## src/rtl/decode_pkg.sv

```systemverilog
// Shared encodings for the decode/operand-issue stage: opcodes, functs,
// ALU operation codes, immediate-extension modes and instruction field positions.
package decode_pkg;

  // Opcodes (instruction bits [31:26])
  localparam logic [5:0] OP_RTYPE = 6'h00;
  localparam logic [5:0] OP_ADDI  = 6'h08;
  localparam logic [5:0] OP_ANDI  = 6'h0C;
  localparam logic [5:0] OP_ORI   = 6'h0D;
  localparam logic [5:0] OP_LUI   = 6'h0F;
  localparam logic [5:0] OP_LW    = 6'h23;
  localparam logic [5:0] OP_SW    = 6'h2B;

  // R-type funct codes (instruction bits [5:0])
  localparam logic [5:0] FN_ADD = 6'h20;
  localparam logic [5:0] FN_SUB = 6'h22;
  localparam logic [5:0] FN_AND = 6'h24;
  localparam logic [5:0] FN_OR  = 6'h25;
  localparam logic [5:0] FN_SLT = 6'h2A;

  // Instruction field bit positions
  localparam int OPC_MSB = 31;
  localparam int OPC_LSB = 26;
  localparam int RS_MSB  = 25;
  localparam int RS_LSB  = 21;
  localparam int RT_MSB  = 20;
  localparam int RT_LSB  = 16;
  localparam int RD_MSB  = 15;
  localparam int RD_LSB  = 11;
  localparam int IMM_MSB = 15;
  localparam int IMM_LSB = 0;
  localparam int FN_MSB  = 5;
  localparam int FN_LSB  = 0;

  typedef enum logic [3:0] {
    ALU_ADD   = 4'd0,
    ALU_SUB   = 4'd1,
    ALU_AND   = 4'd2,
    ALU_OR    = 4'd3,
    ALU_SLT   = 4'd4,
    ALU_PASSB = 4'd5
  } alu_op_e;

  typedef enum logic [1:0] {
    IMM_SEXT  = 2'd0,
    IMM_ZEXT  = 2'd1,
    IMM_UPPER = 2'd2,
    IMM_ZERO  = 2'd3
  } imm_mode_e;

  // Output slot occupancy; FULL is exactly out_valid
  typedef enum logic {
    SLOT_EMPTY = 1'b0,
    SLOT_FULL  = 1'b1
  } slot_state_e;

  // Decoded control fields registered alongside the literal
  typedef struct packed {
    logic       alusrc;
    logic [3:0] alu_op;
    logic [4:0] rs_idx;
    logic [4:0] rt_idx;
    logic [4:0] dest_idx;
    logic       regwrite;
    logic       memread;
    logic       memwrite;
    logic       illegal;
  } ctrl_t;

endpackage

```

## src/rtl/imm_extend.sv

```systemverilog
// Combinational immediate extender: turns imm16 into the ALU B-source literal.
module imm_extend
  import decode_pkg::*;
#(
  parameter int DATA_W = 32
) (
  input  logic [15:0]       imm16,
  input  imm_mode_e         mode,
  output logic [DATA_W-1:0] literal
);

  // Select the extension flavour requested by the decoder
  always_comb begin
    literal = '0;
    unique case (mode)
      IMM_SEXT:  literal = {{(DATA_W-16){imm16[15]}}, imm16};
      IMM_ZEXT:  literal = {{(DATA_W-16){1'b0}}, imm16};
      IMM_UPPER: literal = {imm16, {(DATA_W-16){1'b0}}};
      IMM_ZERO:  literal = '0;
      default:   literal = '0;
    endcase
  end

endmodule

```

## src/rtl/decode_operand_stage.sv

```systemverilog
// Decode/operand-issue stage: decodes one instruction word per handshake into a
// single registered slot feeding execute (literal/alusrc drive the ALU B mux).
// Handshake: a transfer happens on a side in any cycle where valid && ready are
// both high; in_ready = !out_valid || out_ready, so a consumed slot can be
// refilled in the same cycle, and a stalled slot holds every output bit-exact.
module decode_operand_stage
  import decode_pkg::*;
#(
  parameter int DATA_W = 32,
  parameter int CNT_W  = 32
) (
  input  logic              clk,
  input  logic              rst,
  input  logic              in_valid,
  output logic              in_ready,
  input  logic [DATA_W-1:0] in_instr,
  input  logic              flush,
  output logic              out_valid,
  input  logic              out_ready,
  output logic [DATA_W-1:0] literal,
  output logic              alusrc,
  output logic [3:0]        alu_op,
  output logic [4:0]        rs_idx,
  output logic [4:0]        rt_idx,
  output logic [4:0]        dest_idx,
  output logic              regwrite,
  output logic              memread,
  output logic              memwrite,
  output logic              illegal,
  output logic [CNT_W-1:0]  issue_cnt
);

  slot_state_e       state_q, state_d;
  ctrl_t             ctrl_q, ctrl_d;
  logic [DATA_W-1:0] literal_q, literal_d;
  logic [CNT_W-1:0]  issue_cnt_q, issue_cnt_d;

  ctrl_t             dec_ctrl;
  imm_mode_e         dec_mode;
  logic [DATA_W-1:0] dec_literal;
  logic [5:0]        opcode;
  logic [5:0]        funct;
  logic              load;
  logic              consume;

  assign opcode = in_instr[OPC_MSB:OPC_LSB];
  assign funct  = in_instr[FN_MSB:FN_LSB];

  assign out_valid = (state_q == SLOT_FULL);
  assign in_ready  = !out_valid || out_ready;
  assign load      = in_valid && in_ready;
  assign consume   = out_valid && out_ready;

  // Decode the incoming word into control fields and an extension mode
  always_comb begin
    dec_ctrl          = '0;
    dec_ctrl.alu_op   = ALU_ADD;
    dec_ctrl.rs_idx   = in_instr[RS_MSB:RS_LSB];
    dec_ctrl.rt_idx   = in_instr[RT_MSB:RT_LSB];
    dec_mode          = IMM_ZERO;
    unique case (opcode)
      OP_RTYPE: begin
        dec_ctrl.dest_idx = in_instr[RD_MSB:RD_LSB];
        dec_ctrl.regwrite = 1'b1;
        unique case (funct)
          FN_ADD:  dec_ctrl.alu_op = ALU_ADD;
          FN_SUB:  dec_ctrl.alu_op = ALU_SUB;
          FN_AND:  dec_ctrl.alu_op = ALU_AND;
          FN_OR:   dec_ctrl.alu_op = ALU_OR;
          FN_SLT:  dec_ctrl.alu_op = ALU_SLT;
          default: begin
            // Unknown funct: issue as a harmless no-write so only the trap acts on it
            dec_ctrl.illegal  = 1'b1;
            dec_ctrl.regwrite = 1'b0;
            dec_ctrl.dest_idx = '0;
          end
        endcase
      end
      OP_ADDI: begin
        dec_mode          = IMM_SEXT;
        dec_ctrl.alusrc   = 1'b1;
        dec_ctrl.dest_idx = in_instr[RT_MSB:RT_LSB];
        dec_ctrl.regwrite = 1'b1;
      end
      OP_ANDI, OP_ORI: begin
        dec_mode          = IMM_ZEXT;
        dec_ctrl.alusrc   = 1'b1;
        dec_ctrl.alu_op   = (opcode == OP_ANDI) ? ALU_AND : ALU_OR;
        dec_ctrl.dest_idx = in_instr[RT_MSB:RT_LSB];
        dec_ctrl.regwrite = 1'b1;
      end
      OP_LUI: begin
        dec_mode          = IMM_UPPER;
        dec_ctrl.alusrc   = 1'b1;
        dec_ctrl.alu_op   = ALU_PASSB;
        dec_ctrl.dest_idx = in_instr[RT_MSB:RT_LSB];
        dec_ctrl.regwrite = 1'b1;
      end
      OP_LW: begin
        dec_mode          = IMM_SEXT;
        dec_ctrl.alusrc   = 1'b1;
        dec_ctrl.dest_idx = in_instr[RT_MSB:RT_LSB];
        dec_ctrl.regwrite = 1'b1;
        dec_ctrl.memread  = 1'b1;
      end
      OP_SW: begin
        dec_mode          = IMM_SEXT;
        dec_ctrl.alusrc   = 1'b1;
        dec_ctrl.memwrite = 1'b1;
      end
      default: begin
        dec_ctrl.illegal = 1'b1;
      end
    endcase
  end

  imm_extend #(.DATA_W(DATA_W)) u_imm_extend (
    .imm16   (in_instr[IMM_MSB:IMM_LSB]),
    .mode    (dec_mode),
    .literal (dec_literal)
  );

  // Slot next-state and register-bank updates; flush outranks load
  always_comb begin
    state_d     = state_q;
    ctrl_d      = ctrl_q;
    literal_d   = literal_q;
    issue_cnt_d = issue_cnt_q;
    if (consume && !flush) begin
      issue_cnt_d = issue_cnt_q + CNT_W'(1);
    end
    if (flush) begin
      state_d = SLOT_EMPTY;
    end else if (load) begin
      state_d   = SLOT_FULL;
      ctrl_d    = dec_ctrl;
      literal_d = dec_literal;
    end else if (consume) begin
      state_d = SLOT_EMPTY;
    end
  end

  // State, output bank and counter registers
  always_ff @(posedge clk) begin
    if (rst) begin
      state_q     <= SLOT_EMPTY;
      ctrl_q      <= '0;
      literal_q   <= '0;
      issue_cnt_q <= '0;
    end else begin
      state_q     <= state_d;
      ctrl_q      <= ctrl_d;
      literal_q   <= literal_d;
      issue_cnt_q <= issue_cnt_d;
    end
  end

  assign literal   = literal_q;
  assign alusrc    = ctrl_q.alusrc;
  assign alu_op    = ctrl_q.alu_op;
  assign rs_idx    = ctrl_q.rs_idx;
  assign rt_idx    = ctrl_q.rt_idx;
  assign dest_idx  = ctrl_q.dest_idx;
  assign regwrite  = ctrl_q.regwrite;
  assign memread   = ctrl_q.memread;
  assign memwrite  = ctrl_q.memwrite;
  assign illegal   = ctrl_q.illegal;
  assign issue_cnt = issue_cnt_q;

endmodule

```

## config.mk

```make
export PLATFORM = ihp-sg13g2
export DESIGN_NAME = decode_operand_stage
export DESIGN_NICKNAME = d
export VERILOG_FILES = /design/src/rtl/decode_pkg.sv /design/src/rtl/imm_extend.sv /design/src/rtl/decode_operand_stage.sv
export SDC_FILE = /design/constraint.sdc
export NUM_CORES = 1
export LEC_CHECK = 0
export ABC_AREA = 1
export BUFFER_PORTS_ARGS = -buffer_cell sg13g2_buf_2
export CAP_MARGIN = 20
export CORE_ASPECT_RATIO = 0.7
export CORE_MARGIN = 17
export CORE_UTILIZATION = 31
export CTS_CLUSTER_SIZE = 4
export DETAILED_ROUTE_END_ITERATION = 10
export GPL_ROUTABILITY_DRIVEN = 0
export PLACE_DENSITY_LB_ADDON = 0.3
export SETUP_SLACK_MARGIN = 0.4
export SLEW_MARGIN = 20
export SYNTH_ARGS = -nofsm -noshare
export SYNTH_HDL_FRONTEND = slang
export SYNTH_SLANG_ARGS = --single-unit
```

## constraint.sdc

```tcl
create_clock -name clk -period 1.6 [get_ports clk]
set_input_delay 0.16 -clock clk [delete_from_list [all_inputs] [get_ports clk]]
set_output_delay 0.16 -clock clk [all_outputs]
set_load 0.1 [all_outputs]
```

# Word-level counts from Yosys, hierarchy flattened
# Cells that the tools add are included.
# word_totals
out_inout_bits,90
word_cells,58
ff_bits,89
rom_bits,0
input_bits,37
mem_bits_rw,0
latchBits,0
mem_count,0
# classes
muxes,14
n_mul,0
eq_ne,14
div,0
n_bitwise,1
n_lt_le_gt_ge,0
reduce_logical,16
n_shift,0
add_sub_neg,1
# op_table
cell,n
case mux 32 bit (4 select lines),1
equality test 6 bit (second input constant),7
adder 32 x 1 -> 32 bit (second input constant),1
equality test 6 x 4 -> 1 bit (second input constant),4
case mux 3 bit (4 select lines),1
case mux 4 bit (3 select lines),1
case mux 6 bit (2 select lines),1
OR reduction 5 bit,2
two-way mux 1 bit,7
logical NOT 6 bit,1
two-way mux 6 bit,1
case mux 2 bit (3 select lines),1
OR reduction 6 bit,1
equality test 2 bit (second input constant),2
OR reduction 2 bit,2
logical AND 1 bit,3
OR reduction 3 bit,1
equality test 2 x 1 -> 1 bit (second input constant),1
logical NOT 1 bit,2
logical NOT 2 bit,1
case mux 1 bit (2 select lines),1
AND reduction 2 bit,1
nonzero test 2 bit,1
logical OR 1 bit,1
NOT 1 bit,1

# Longest topological paths before layout
# Gate-level depths: netlist of run 1.
# logic_depth
depth_word,5
ltp_mapped,11
mapped_depth_nobuf,11

# Hierarchy
# Synthesis of run 1 repeated with hierarchy kept, for this count alone.
# hier_totals
cells_unflattened,531
area_unflattened_um2,7952.3
# modules_own_cells
module,seq_area_each_um2,n_inst,area_each_um2,cells_per_inst
decode_operand_stage,4311.0,1,7371.7,473
imm_extend,0.0,1,580.6,58

# Least setup slack after synthesis of run 1
# No wires, ideal clock.
# synth_timing
kind,reg-to-reg
startpoint,"register state_q, in the netlist out_valid"
endpoint,"register literal_q[12], in the netlist literal[12]"
t_arrival_ns,1.840
path_stages_with_launch,7
synth_period_minus_slack_ns,1.965
slack_ns,-0.365
t_required_ns,1.475
path_buffers,2
cell_sequence,dfrbpq_1 nand2_1 nand2_1 buf_1 buf_1 a22oi_1 nor2_1
# synth_between
elab_chain_len,4
# synth_lines
item,line,rtl
start: declaration,decode_operand_stage.sv:33,"slot_state_e state_q, state_d;"
start signal: assignment,decode_operand_stage.sv:151,state_q <= state_d;
logical NOT 1 bit,decode_operand_stage.sv:50,assign in_ready = !out_valid || out_ready;
logical OR 1 bit,decode_operand_stage.sv:50,
named net in_ready,decode_operand_stage.sv:15,"output logic in_ready,"
logical AND 1 bit,decode_operand_stage.sv:51,assign load = in_valid && in_ready;
AND reduction 2 bit (no line),-,
end signal: assignment,decode_operand_stage.sv:153,literal_q <= literal_d;
end: declaration,decode_operand_stage.sv:35,"logic [DATA_W-1:0] literal_q, literal_d;"
# The timed path passes the listed nets, and every way through them passes these cells.
# A chain may end at the register's enable or synchronous reset.

# Worst setup path in the final report of run 1
# layout_timing
startpoint,"register state_q, in the netlist out_valid"
endpoint,"register issue_cnt_q[24], in the netlist issue_cnt[24]"
# layout_between
elab_chain_len,2
# layout_lines
item,line,rtl
logical AND 1 bit,decode_operand_stage.sv:52,assign consume = out_valid && out_ready;
logical AND 1 bit,decode_operand_stage.sv:129,if (consume && !flush) begin
end signal: assignment,decode_operand_stage.sv:154,issue_cnt_q <= issue_cnt_d;
end: declaration,decode_operand_stage.sv:36,"logic [CNT_W-1:0] issue_cnt_q, issue_cnt_d;"
# Every way passes these cells.

==> run summary, run 1 <==
The flow ran to the end, but the final reports show violations. The final reports fail on max-fanout violations. The H-tree was split into 4 levels. Based on the critical path, the design can be clocked at up to around 760 MHz. After detailed routing, the Metal4 layer carries 265 um of wire. For this run, the share of the core covered by cells in the final layout is a little under half. The proportion of netlist area held by the largest area contributor is 57.16%. The number of tap instances is 0. Wire segments on Metal3 add up to roughly 8300 um in the final route. The total leakage power came out at roughly 0.86 uW. The repair_antennas step left the layout with diodes totalling 0. The die covers 36260 sq um. The area after detailed placement came out at between 9000 and 10000 sq um. Detailed placement finished with a half-perimeter wire length of roughly 14000 um. Max-cap violations in this run came to 0. The filler cell count is approximately 1500. In the synthesized netlist the dominant register cell turns out to be sg13g2_dfrbpq_1. The final count of hold timing violations is 0.

Dividing the detail-routed wire length by the instance count gives between 20 and 25 um. The number of unique standard cell types used by synthesis is 26. After the first detailed-routing iteration, the DRC count stood at about 160. The row count is 34.

The most common cell in the synthesized netlist is sg13g2_dfrbpq_1. The clock-pin transition on the worst setup and hold timing paths came out at 0.03 ns. The proportion of synthesized chip area in sequential cells is 57.16%. The combined global-route utilization of all metal layers came out at 6.707%. The post-layout net count is ~800.

The clock latency at the later pin of the worst-skew pair is a little under 0.3 ns. The finished cells cover roughly 11000 sq um. The setup TNS came out at 0 ns. The first global-routing pass estimated 27900 um of wire.

The vertical extent of the die came out at 164.5 um. After global routing the overflow that remains totals 0. Before antenna repair, the detailed router went through 4 iterations. The via count of the first global-routing pass is between 4000 and 5000. The tree is rooted in a sg13g2_buf_8.

The count of input and output buffers is around 130. The highest layer touched by signal routing is Metal4. The total detailed-routing wirelength is ~18000 um.

The number of remaining DRC errors is 0. The number of vias in the routed layout is roughly 4000. The critical path is of the reg2reg type.

The type of the worst min-delay path is in2reg. The area of the multi-input gates came out at 2956 sq um. The flip-flop and latch count after synthesis is 88. The number of max-fanout violations in the final report was 1. Buffers inserted during clock tree synthesis total 17.

The final setup violation count came out at 0. The worst setup path is launched from a flip-flop. The power consumption came out at between 5000 and 6000 uW. After layout, the minimum clock period comes to between 1 and 1.5 ns. Yosys attributes the largest share of cell area to sg13g2_dfrbpq_1 (57%), sg13g2_a21oi_1 (7.9%), sg13g2_nand2_1 (6.3%), sg13g2_nor2_1 (4.6%), sg13g2_inv_1 (4.1%). After layout, the worst path uses 82.20% of the clock period. The mean post-synth cell area is between 15 and 20 sq um. The area growth from synthesis to layout is 45.39%. Dividing total power by cell area gives a power density of 521.3 nW/um^2. The largest vdd supply drop came out at between 7 and 8 mV. The layout cell share with drive strength beyond 1 came out at between 30% and 40%. Entering global routing, the biggest net connects 17 pins.

The critical path arrival came out at around 1.5 ns. Among all stages on the critical path, the largest delay is contributed by sg13g2_dfrbpq_2. The biggest area consumer among synthesized cells is sg13g2_dfrbpq_1. The kind of end point of the critical path is a flip-flop. The worst slew margin relative to its limit is roughly 84%.

Setup repair after global routing could not meet its margin everywhere. The synthesized cell area came out at between 7000 and 8000 sq um. The number of clock sinks came out at 88. The area of the core region came out at ~24000 sq um. The Yosys warning count is 1. The final count of pins violating max slew is 0.

In this run the count of I/O pins placed on the die edge is 127. The critical path goes through nand2_2 -> nor2b_2 -> nand2_2 -> nor2b_2 -> nand4_1 -> nor3_2 -> nand2_2 -> nor2_2 -> a21oi_1 -> nor2_2. Summing all flip-flop and latch instances after layout gives about 4400 sq um. Along the worst path, the maximum fanout reaches 5. The width of the die came out at ~220 um. The largest stage delay on the critical path is 0.19 ns. Counting stages on the worst path, the most repeated cell is sg13g2_nand2_2. The final clock skew is 0.007725 ns. The post-detailed-route via-to-cell ratio came out at slightly above 5. Synthesis produced a netlist whose cell count is about 490.

The initial antenna violation count came out at 0. The post-detailed-route count of antenna-violating nets came out at 0. The clock tree from TritonCTS is built. For this configuration, the core starts out at a cell density of 31.59%. For the pin with the worst max-slew slack, the measured transition is 0.3934 ns. The worst hold slack came out at ~0.043 ns. For this block, wires on Metal2 add up to just under 10000 um. After synthesis, the most frequently instantiated cells are sg13g2_dfrbpq_1 (88), sg13g2_a21oi_1 (66), sg13g2_nand2_1 (65). The required time of the critical path is 1.77 ns. The maximum clock path buffer count is 2.
## flip-flops by register name (all words and copies together) (netlist names)
register	flops
dest_idx	5
memread	1
rt_idx	5
memwrite	1
alusrc	1
alu_op	3
issue_cnt	32
illegal	1
literal	32
rs_idx	5
out_valid	1
regwrite	1
## placed cells by master, fill, tap and decap left out, types with 2 or more instances in the layout
cell type	Yosys	routed
sg13g2_buf_2	0	139
sg13g2_tiehi	1	88
sg13g2_a21oi_1	66	63
sg13g2_inv_1	57	60
sg13g2_dfrbpq_1	88	59
sg13g2_buf_1	23	59
sg13g2_nand2_1	65	38
sg13g2_nor2_1	48	37
sg13g2_nand2_2	3	30
sg13g2_dfrbpq_2	0	29
sg13g2_nand3_1	23	23
sg13g2_nor3_1	28	22
sg13g2_o21ai_1	22	22
sg13g2_buf_16	0	16
sg13g2_nor2_2	2	13
sg13g2_a22oi_1	13	13
sg13g2_nor2b_2	2	10
sg13g2_nor2b_1	17	9
sg13g2_nor3_2	2	8
sg13g2_and2_1	9	8
sg13g2_buf_8	0	8
sg13g2_inv_2	2	6
sg13g2_nand3b_1	5	5
sg13g2_a21oi_2	0	3
sg13g2_nand4_1	2	2
sg13g2_nor4_1	2	2
## critical path, delay by kind of cell, from the launching register on
family	cells	cell delay, ns
simple gates	9	0.92
flops	1	0.19
compound gates	1	0.10
## per-layer routing
metal / up-vias / GRT usage, %
Metal1: 2148 / -
Metal3: 62 / 11.31
Metal5: - / 0
Metal2: 1765 / 16.05
Metal4: 0 / 0
## cell type report
class                      instances  area share (%)
clock buffer                      24           7.297
clock inverter                     8          0.3971
inverter                          59           3.077
multi-input combinational        313           26.95
sequential                        88           39.79
tie                               89           5.890
timing repair buffer             199           16.59
## where the power goes
| group | switching, uW | total, uW | internal (uW) |
|---|---|---|---|
| Clock | 735 | 2290 | 1560 |
| Sequential | 13.4 | 3040 | 3030 |
| Combinational | 277 | 383 | 107 |
| Total | 1020 | 5720 | 4690 |
## worst paths after layout
path	from	end	slack [ns]	cells after the start
max reg2reg	out_valid	issue_cnt[24]	0.28	10
max	out_valid	issue_cnt[24]	0.28	10
min	in_valid	out_valid	0.04	3
min reg2reg	rs_idx[0]	rs_idx[0]	0.28	2
## timing repair
item                                    CTS  global route
hold endpoints to repair                  1             0
setup buffers                            12            24
hold buffers                              1             0
pin swaps                                 9            17
resized for setup                         4            40
endpoints found under the setup margin   14            60
## metrics by stage
stage	setup WS, ns	instances
floorplan	0.1884	572
global route	0.1519	780
finish	0.2848	780
CTS	0.2138	756
global placement	0.1363	711
detailed placement	0.06847	711
## logic make-up after synthesis
| family | synth area share (%) |
|---|---|
| AND/OR/NAND/NOR | 23.48 |
| AO/OA/AOI/OAI | 12.65 |
| flip-flops | 57.16 |
| other | 0.1925 |
| buffers and inverters | 6.520 |
(Power assumes the default switching activity.)
==> run 2: changes to the inputs <==
- clock period: 1.6 -> 1.4 ns (I/O delays scaled with it)
==> run 2 against run 1 <==
Compared with the run above:
- sequential share of layout area down 3.7 points
- critical path depth increased by 3
- first-iteration DRC count up 14%
- wire length up 11%
- final cell count rose by 6.2%
- cell area grew 10%
- via count rose by 6.1%
- critical path type unchanged
- total power rose by 16%
- sequential cell count unchanged
- the run still ends with max-fanout violations unresolved
- global-route usage rose by 0.46 points
==> run summary, run 2 (synthesized netlist as in run 1, its figures left out) <==
The number of max-fanout violations in the final report came out at 1. The reg-to-reg setup timing slack came out at between 0.07 and 0.08 ns. The kind of end point of the critical path is a flip-flop. Leaving out fill and tap cells, the most frequent cell in the layout is sg13g2_buf_2. Across the routed clock network, the largest skew measured is around 0.012 ns. Setup repair after global routing could not meet its margin everywhere.

The worst setup path startpoint is issue_cnt[3]. During placement, the flow inserted port buffers numbering roughly 130. The largest vdd supply drop is around 6.6 mV.

The worst hold slack came out at 0.02847 ns. The cell sitting at the root of the clock tree is a sg13g2_buf_8. At the later pin of the worst-skew pair, clock insertion delay measures 0.30 ns. For the worst flop-to-flop path, the logic depth is 13. By startpoint and endpoint, the worst setup path is classified as reg2reg. The post-layout net count came out at 852. In this run the most critical hold path is launched from rst. The maximum clock path buffer count is 2.

In this run, the number of DRC markers left after iteration 0 of detailed routing was roughly 180. The number of max-cap violations came out at 0. The floorplan step defined a die boundary enclosing around 36000 sq um. The maximum level of the CTS H-tree is 4. STA classifies the critical path startpoint as a flip-flop. The pin count of the biggest net entering global routing is 17. The average wire length per cell after detail routing came out at 24.40 um.

STA puts the critical path data required time at roughly 1.6 ns. Once the floorplan was initialized, standard cells occupied a little under a third of the core. The total leakage power came out at just over 0.8 uW. The count of nets left with antenna violations once routing finished came out at 0.

The count of cells along the worst hold path is 2. The final setup violation count came out at 0. The total global routing overflow came out at 0.

The clock-pin transition on the worst setup and hold timing paths came out at around 0.03 ns. In this run the critical register-to-register path is launched from issue_cnt[3]. TritonCTS built the clock tree. The shortest clock period the worst path allows after layout came out at ~1.3 ns. Overall power consumption after layout is estimated at approximately 6600 uW. The first global-routing pass estimated 29740 um of wire. For hold timing, the worst endpoint is illegal.

The vertical extent of the die is 164.5 um. The post-detailed-route via-to-cell ratio is about 5.1. The routed length on Metal2 came out at around 11000 um.

The number of clock sinks came out at 88. The repair_antennas step left the layout with diodes totalling 0. The flow ran to the end, but the final reports show violations. The initial antenna violation count came out at 0. The critical path arrival is 1.48 ns. In this run the horizontal extent of the chip is between 200 and 250 um. The half-perimeter wire length after placement is 14830 um. The worst slew margin relative to its limit is between 80% and 90%.

The end of the worst register-to-register path is issue_cnt[13]. The floorplan step defined a core boundary enclosing 23870 sq um. The final count of pins violating max slew is 0. The maximum operating frequency came out at roughly 750 MHz. The via count of the first global-routing pass is between 4000 and 5000. The number of buffers created by CTS is 17. Along the worst path, the maximum fanout reaches 3. The detailed-routed wire length on Metal3 came out at ~8900 um. The type of the worst min-delay path is in2reg. In the layout the commonest cells are sg13g2_buf_2 (140), sg13g2_tiehi (88), sg13g2_buf_1 (74). The number of vias in the routed layout is approximately 4200. The number of I/O pins came out at approximately 130.

Across the placement rows, the number of tap cells is 0. The combined global-route utilization of all metal layers came out at 7.166%. The row count is 34. The synthesis-to-finish area growth is 60.26%. In the detailed route, the total length drawn on Metal4 is 353 um. The total power density per cell area is 546.8 nW/um^2. After layout, the worst path uses approximately 95% of the clock period. The layout cell share with drive strength beyond 1 is a little over two fifths.

The number of remaining DRC errors is 0. At the pin with the least slew margin, the transition time is around 0.48 ns. The final reports fail on max-fanout violations. The final count of hold timing violations is 0. Before antenna repair, the detailed router went through 4 iterations.

The total detailed-routing wirelength came out at between 20000 and 25000 um.
==> run 2: power by group <==
group / switching (uW) / internal [uW]
Sequential: 15.1 / 3460
Combinational: 338 / 175
Clock: 840 / 1780
Total: 1190 / 5420
==> run 2: worst max path at each step <==
stage                     to  depth (start not counted)  slack (ns)
2_1_floorplan  issue_cnt[23]                         10       -0.01
3_3_place_gp      literal[7]                         11        0.06
3_5_place_dp     literal[10]                         11        0.03
4_1_cts        issue_cnt[25]                          9        0.09
5_1_grt        issue_cnt[25]                         10       -0.06
6_report       issue_cnt[13]                         13        0.07
==> run 2: layer usage <==
layer / track usage, % / share of wire (%) / up-vias
Metal3: 11.68 / 44 / 67
Metal1: - / - / 2248
Metal4: 0.1120 / 1.7 / 0
Metal5: 0 / 0 / -
Metal2: 17.57 / 54 / 1901
==> run 2: layout make-up <==
type                            instances  area [sq um]
Timing Repair Buffer                  247          2674
Tie cell                               89         645.9
Clock inverter                          8         43.55
Fill cell                            1403         11790
Inverter                               59         377.4
Clock buffer                           24         800.2
Sequential cell                        88          4364
Multi-Input combinational cell        313          3182
==> run 2: stage by stage <==
step,util [%],TNS (ns),instances,instance area (sq um),setup WS [ns]
CTS,47.30,0,799,11290,0.09408
global placement,40.78,0,723,9736,0.05791
detailed placement,40.78,0,723,9736,0.02957
global route,50.63,-0.4445,828,12090,-0.05885
floorplan,-,-0.01427,572,8606,-0.01146
finish,50.63,0,828,12090,0.07406
==> run 2: repair_timing <==
action,4_1_cts,5_1_grt
gates resized for setup,74,92
endpoints found under the hold margin,1,1
pin swaps,28,46
setup buffers,43,28
setup endpoints to repair,66,92
hold buffers,1,1
==> run 2: critical path: stages, from the launching register on <==
cell             delay, ns
sg13g2_dfrbpq_2       0.19
sg13g2_nand2_2        0.06
sg13g2_nor2_2         0.10
sg13g2_nor2b_2        0.15
sg13g2_buf_1          0.09
sg13g2_buf_2          0.08
sg13g2_buf_8          0.07
sg13g2_nor2b_2        0.11
sg13g2_nand2_2        0.06
sg13g2_nor2b_2        0.08
sg13g2_nand2_2        0.06
sg13g2_inv_2          0.04
sg13g2_nor2_2         0.03
sg13g2_nor3_2         0.07
==> run 3: changes to the inputs <==
- CORE_ASPECT_RATIO: 0.7 -> 2
==> run 3 against run 2 <==
Compared with the run above:
- the flow still finishes with violations (max-fanout violations)
- wire length down 0.14%
- clock power about the same
- hold slack worse by 0.0034 ns
- cell area up 3.4%
- critical path type unchanged
- critical endpoint is now issue_cnt[17]
- largest cell class unchanged
- largest power group unchanged
- highest routed layer unchanged
==> run summary, run 3 (synthesized netlist as in run 1, its figures left out) <==
The count of input and output buffers came out at between 100 and 150. The number of antenna cells inserted is 0. The clock-pin transition on the worst setup and hold timing paths came out at ~0.030 ns. In the layout the commonest cells are sg13g2_buf_2 (135), sg13g2_tiehi (88), sg13g2_buf_1 (84). The final count of pins violating max slew is 0.

The total leakage power came out at 0.7967 uW. The maximum operating frequency came out at 776.7 MHz. The die covers approximately 37000 sq um. The vertical extent of the die came out at around 250 um. In this run, CTS created clock tree buffers numbering 17. In this run the worst hold path is classified as in2reg. The wire length of the first global-routing pass came out at between 20000 and 30000 um. Walking the worst path, the cells encountered are nand2_2 -> nor2_2 -> nor2b_2 -> buf_1 -> buf_1 -> buf_2 -> nand2_2 -> nor2_2 -> inv_2 -> nor2_2 -> nand2_2 -> a221oi_1.

In this run the cell area measured after placement is 9680 sq um. The relative contribution of the clock network to total power came out at 39.4%. The number of vias in the routed layout came out at around 4200.

The area of the multi-input gates came out at 3206 sq um. The final setup violation count is 0. Of the available clock period, the critical path in the final layout requires between 90% and 100%. The pin slew with the least headroom to its limit came out at ~0.42 ns. The maximum clock path buffer count came out at 2. The flow ran to the end, but the final reports show violations. During I/O placement, the number of pins put on the boundary was roughly 130. After detailed routing, the average wire length per cell comes to 24.16 um. By startpoint and endpoint, the worst setup path is classified as reg2reg. In the final layout, the share of cells above drive strength 1 is between 40 and 50%. Across every metal layer, demand over resource in global routing totals a little over 7%. In this run the standard cell core region covers 23680 sq um. The row count came out at 57. The maximum level of the CTS H-tree came out at 4.

For this floorplan the total number of well-tap instances is 0. TritonCTS built the clock tree. The required time of the critical path is around 1.6 ns. The initial antenna violation count came to 0. STA classifies the critical path endpoint as a flip-flop. STA classifies the critical path startpoint as a flip-flop. The final count of hold timing violations is 0. The total detailed-routing wirelength is 20180 um. The critical path arrival came out at around 1.4 ns. The post-layout net count came out at 860. The filler cell count came out at between 1000 and 1500.

In this run the power spent charging and discharging nets is between 1000 and 1500 uW. Adding up every negative setup slack in the final design gives 0 ns. The DRC marker count from the first detailed-route iteration came out at 217.

The clock drives a little under 90 sinks. The final clock skew is approximately 0.0021 ns. In this run, the combinational gates consume under 10% of the power. Together, buffers and inverters on the worst path number 4.

The area of all placed cells without fillers is between 10000 and 15000 sq um. The cell-internal power is 5461 uW. Net switching is a little under a fifth of the power. The family with the most delay on the worst path is simple AND/OR/NAND/NOR gates. The synthesis-to-finish area growth is 65.65%.

In the routed layout, each cell is associated on average with a via count of roughly 5.1. The number of max-cap violations came out at 0. The largest vdd supply drop came out at around 15 mV. The shortest clock period the worst path allows after layout is 1.287 ns. For this configuration, the core starts out at a cell density of 31.85%. The checks that failed: max-fanout violations.

Entering global routing, the biggest net connects 17 pins. Before antenna repair, the detailed router went through 4 iterations. The via count of the first global-routing pass is between 4000 and 5000. The number of remaining DRC errors came out at 0. The largest stage delay on the critical path came out at approximately 0.20 ns. The sequential group share of total power is 51.9%.

The most common cell after layout, fill and taps aside is sg13g2_buf_2. The number of max-fanout violations in the final report is 1. The clock latency at the later pin of the worst-skew pair is roughly 0.29 ns. Setup repair after global routing could not meet its margin everywhere. Cells fill 52.75% of the core in the end. The post-detailed-route count of antenna-violating nets is 0. The half-perimeter wire length after placement is 14800 um. Headroom to the max-slew limit came out at between 80 and 90%.

The area taken by flip-flops and latches came out at between 4000 and 5000 sq um. The total global routing overflow came out at 0. The largest individual stage delay along the critical path comes from the cell sg13g2_dfrbpq_2. The total power density per cell area came out at between 500 and 600 nW/um^2. The width of the die is between 100 and 150 um.

The tree is rooted in a sg13g2_buf_8. The maximum fanout along the worst path came out at 4.
==> run 3: worst paths after layout <==
check	start	endpoint	slack (ns)	cells past startpoint
worst max register to register	issue_cnt[3]	issue_cnt[17]	0.11	12
worst max-delay path	issue_cnt[3]	issue_cnt[17]	0.11	12
worst min register to register	rs_idx[4]	rs_idx[4]	0.29	2
worst min-delay path	in_valid	out_valid	0.03	3
==> run 3: layout make-up <==
class | count | share of cell area, %
inverters | 59 | 2.992
repair buffers | 255 | 24.56
flip-flops and latches | 88 | 34.93
clock buffers | 23 | 6.346
tie cells | 89 | 5.170
clock inverters | 8 | 0.3485
multi-input cells | 313 | 25.66
==> run 3: worst min-delay path, cell delays in order <==
cell and delay [ns]:
sg13g2_buf_2 0.06, sg13g2_a21oi_1 0.04, sg13g2_nor3_1 0.04
==> run 3: routing by layer <==
metal | share of wire (%) | global-route usage, % | wire length, um
Metal2 | 56 | 19.02 | 11220
Metal5 | 0 | 0 | 0
Metal4 | 3.1 | 0.04993 | 620
Metal3 | 41 | 10.44 | 8336
==> run 3: power by group through the flow <==
stage | clock (uW) | combinational [uW] | sequential [uW]
5_1_grt | 2790 | 612 | 3480
2_1_floorplan | 0 | 173 | 3640
3_3_place_gp | 0 | 399 | 3510
3_5_place_dp | 0 | 402 | 3510
4_1_cts | 2690 | 469 | 3470
6_report | 2640 | 578 | 3470
==> run 3: per-stage QoR <==
step                cells  setup WS, ns  total power, uW  hold slack (ns)
global route          835       0.02617             6873          0.01755
CTS                   786       0.09836             6632         0.006537
global placement      717       0.04429             3905           0.2748
detailed placement    717       0.01122             3908           0.2829
finish                835        0.1125             6688          0.02503
floorplan             572      -0.01146             3814           0.1987
==> run 3: timing repair <==
item / 4_1_cts / 5_1_grt
setup buffers: 37 / 49
hold buffers: 1 / 0
endpoints found under the hold margin: 1 / 0
endpoints found under the setup margin: 66 / 88
pin swaps: 27 / 65
gates resized for setup: 85 / 98
gates cloned: 0 / 0
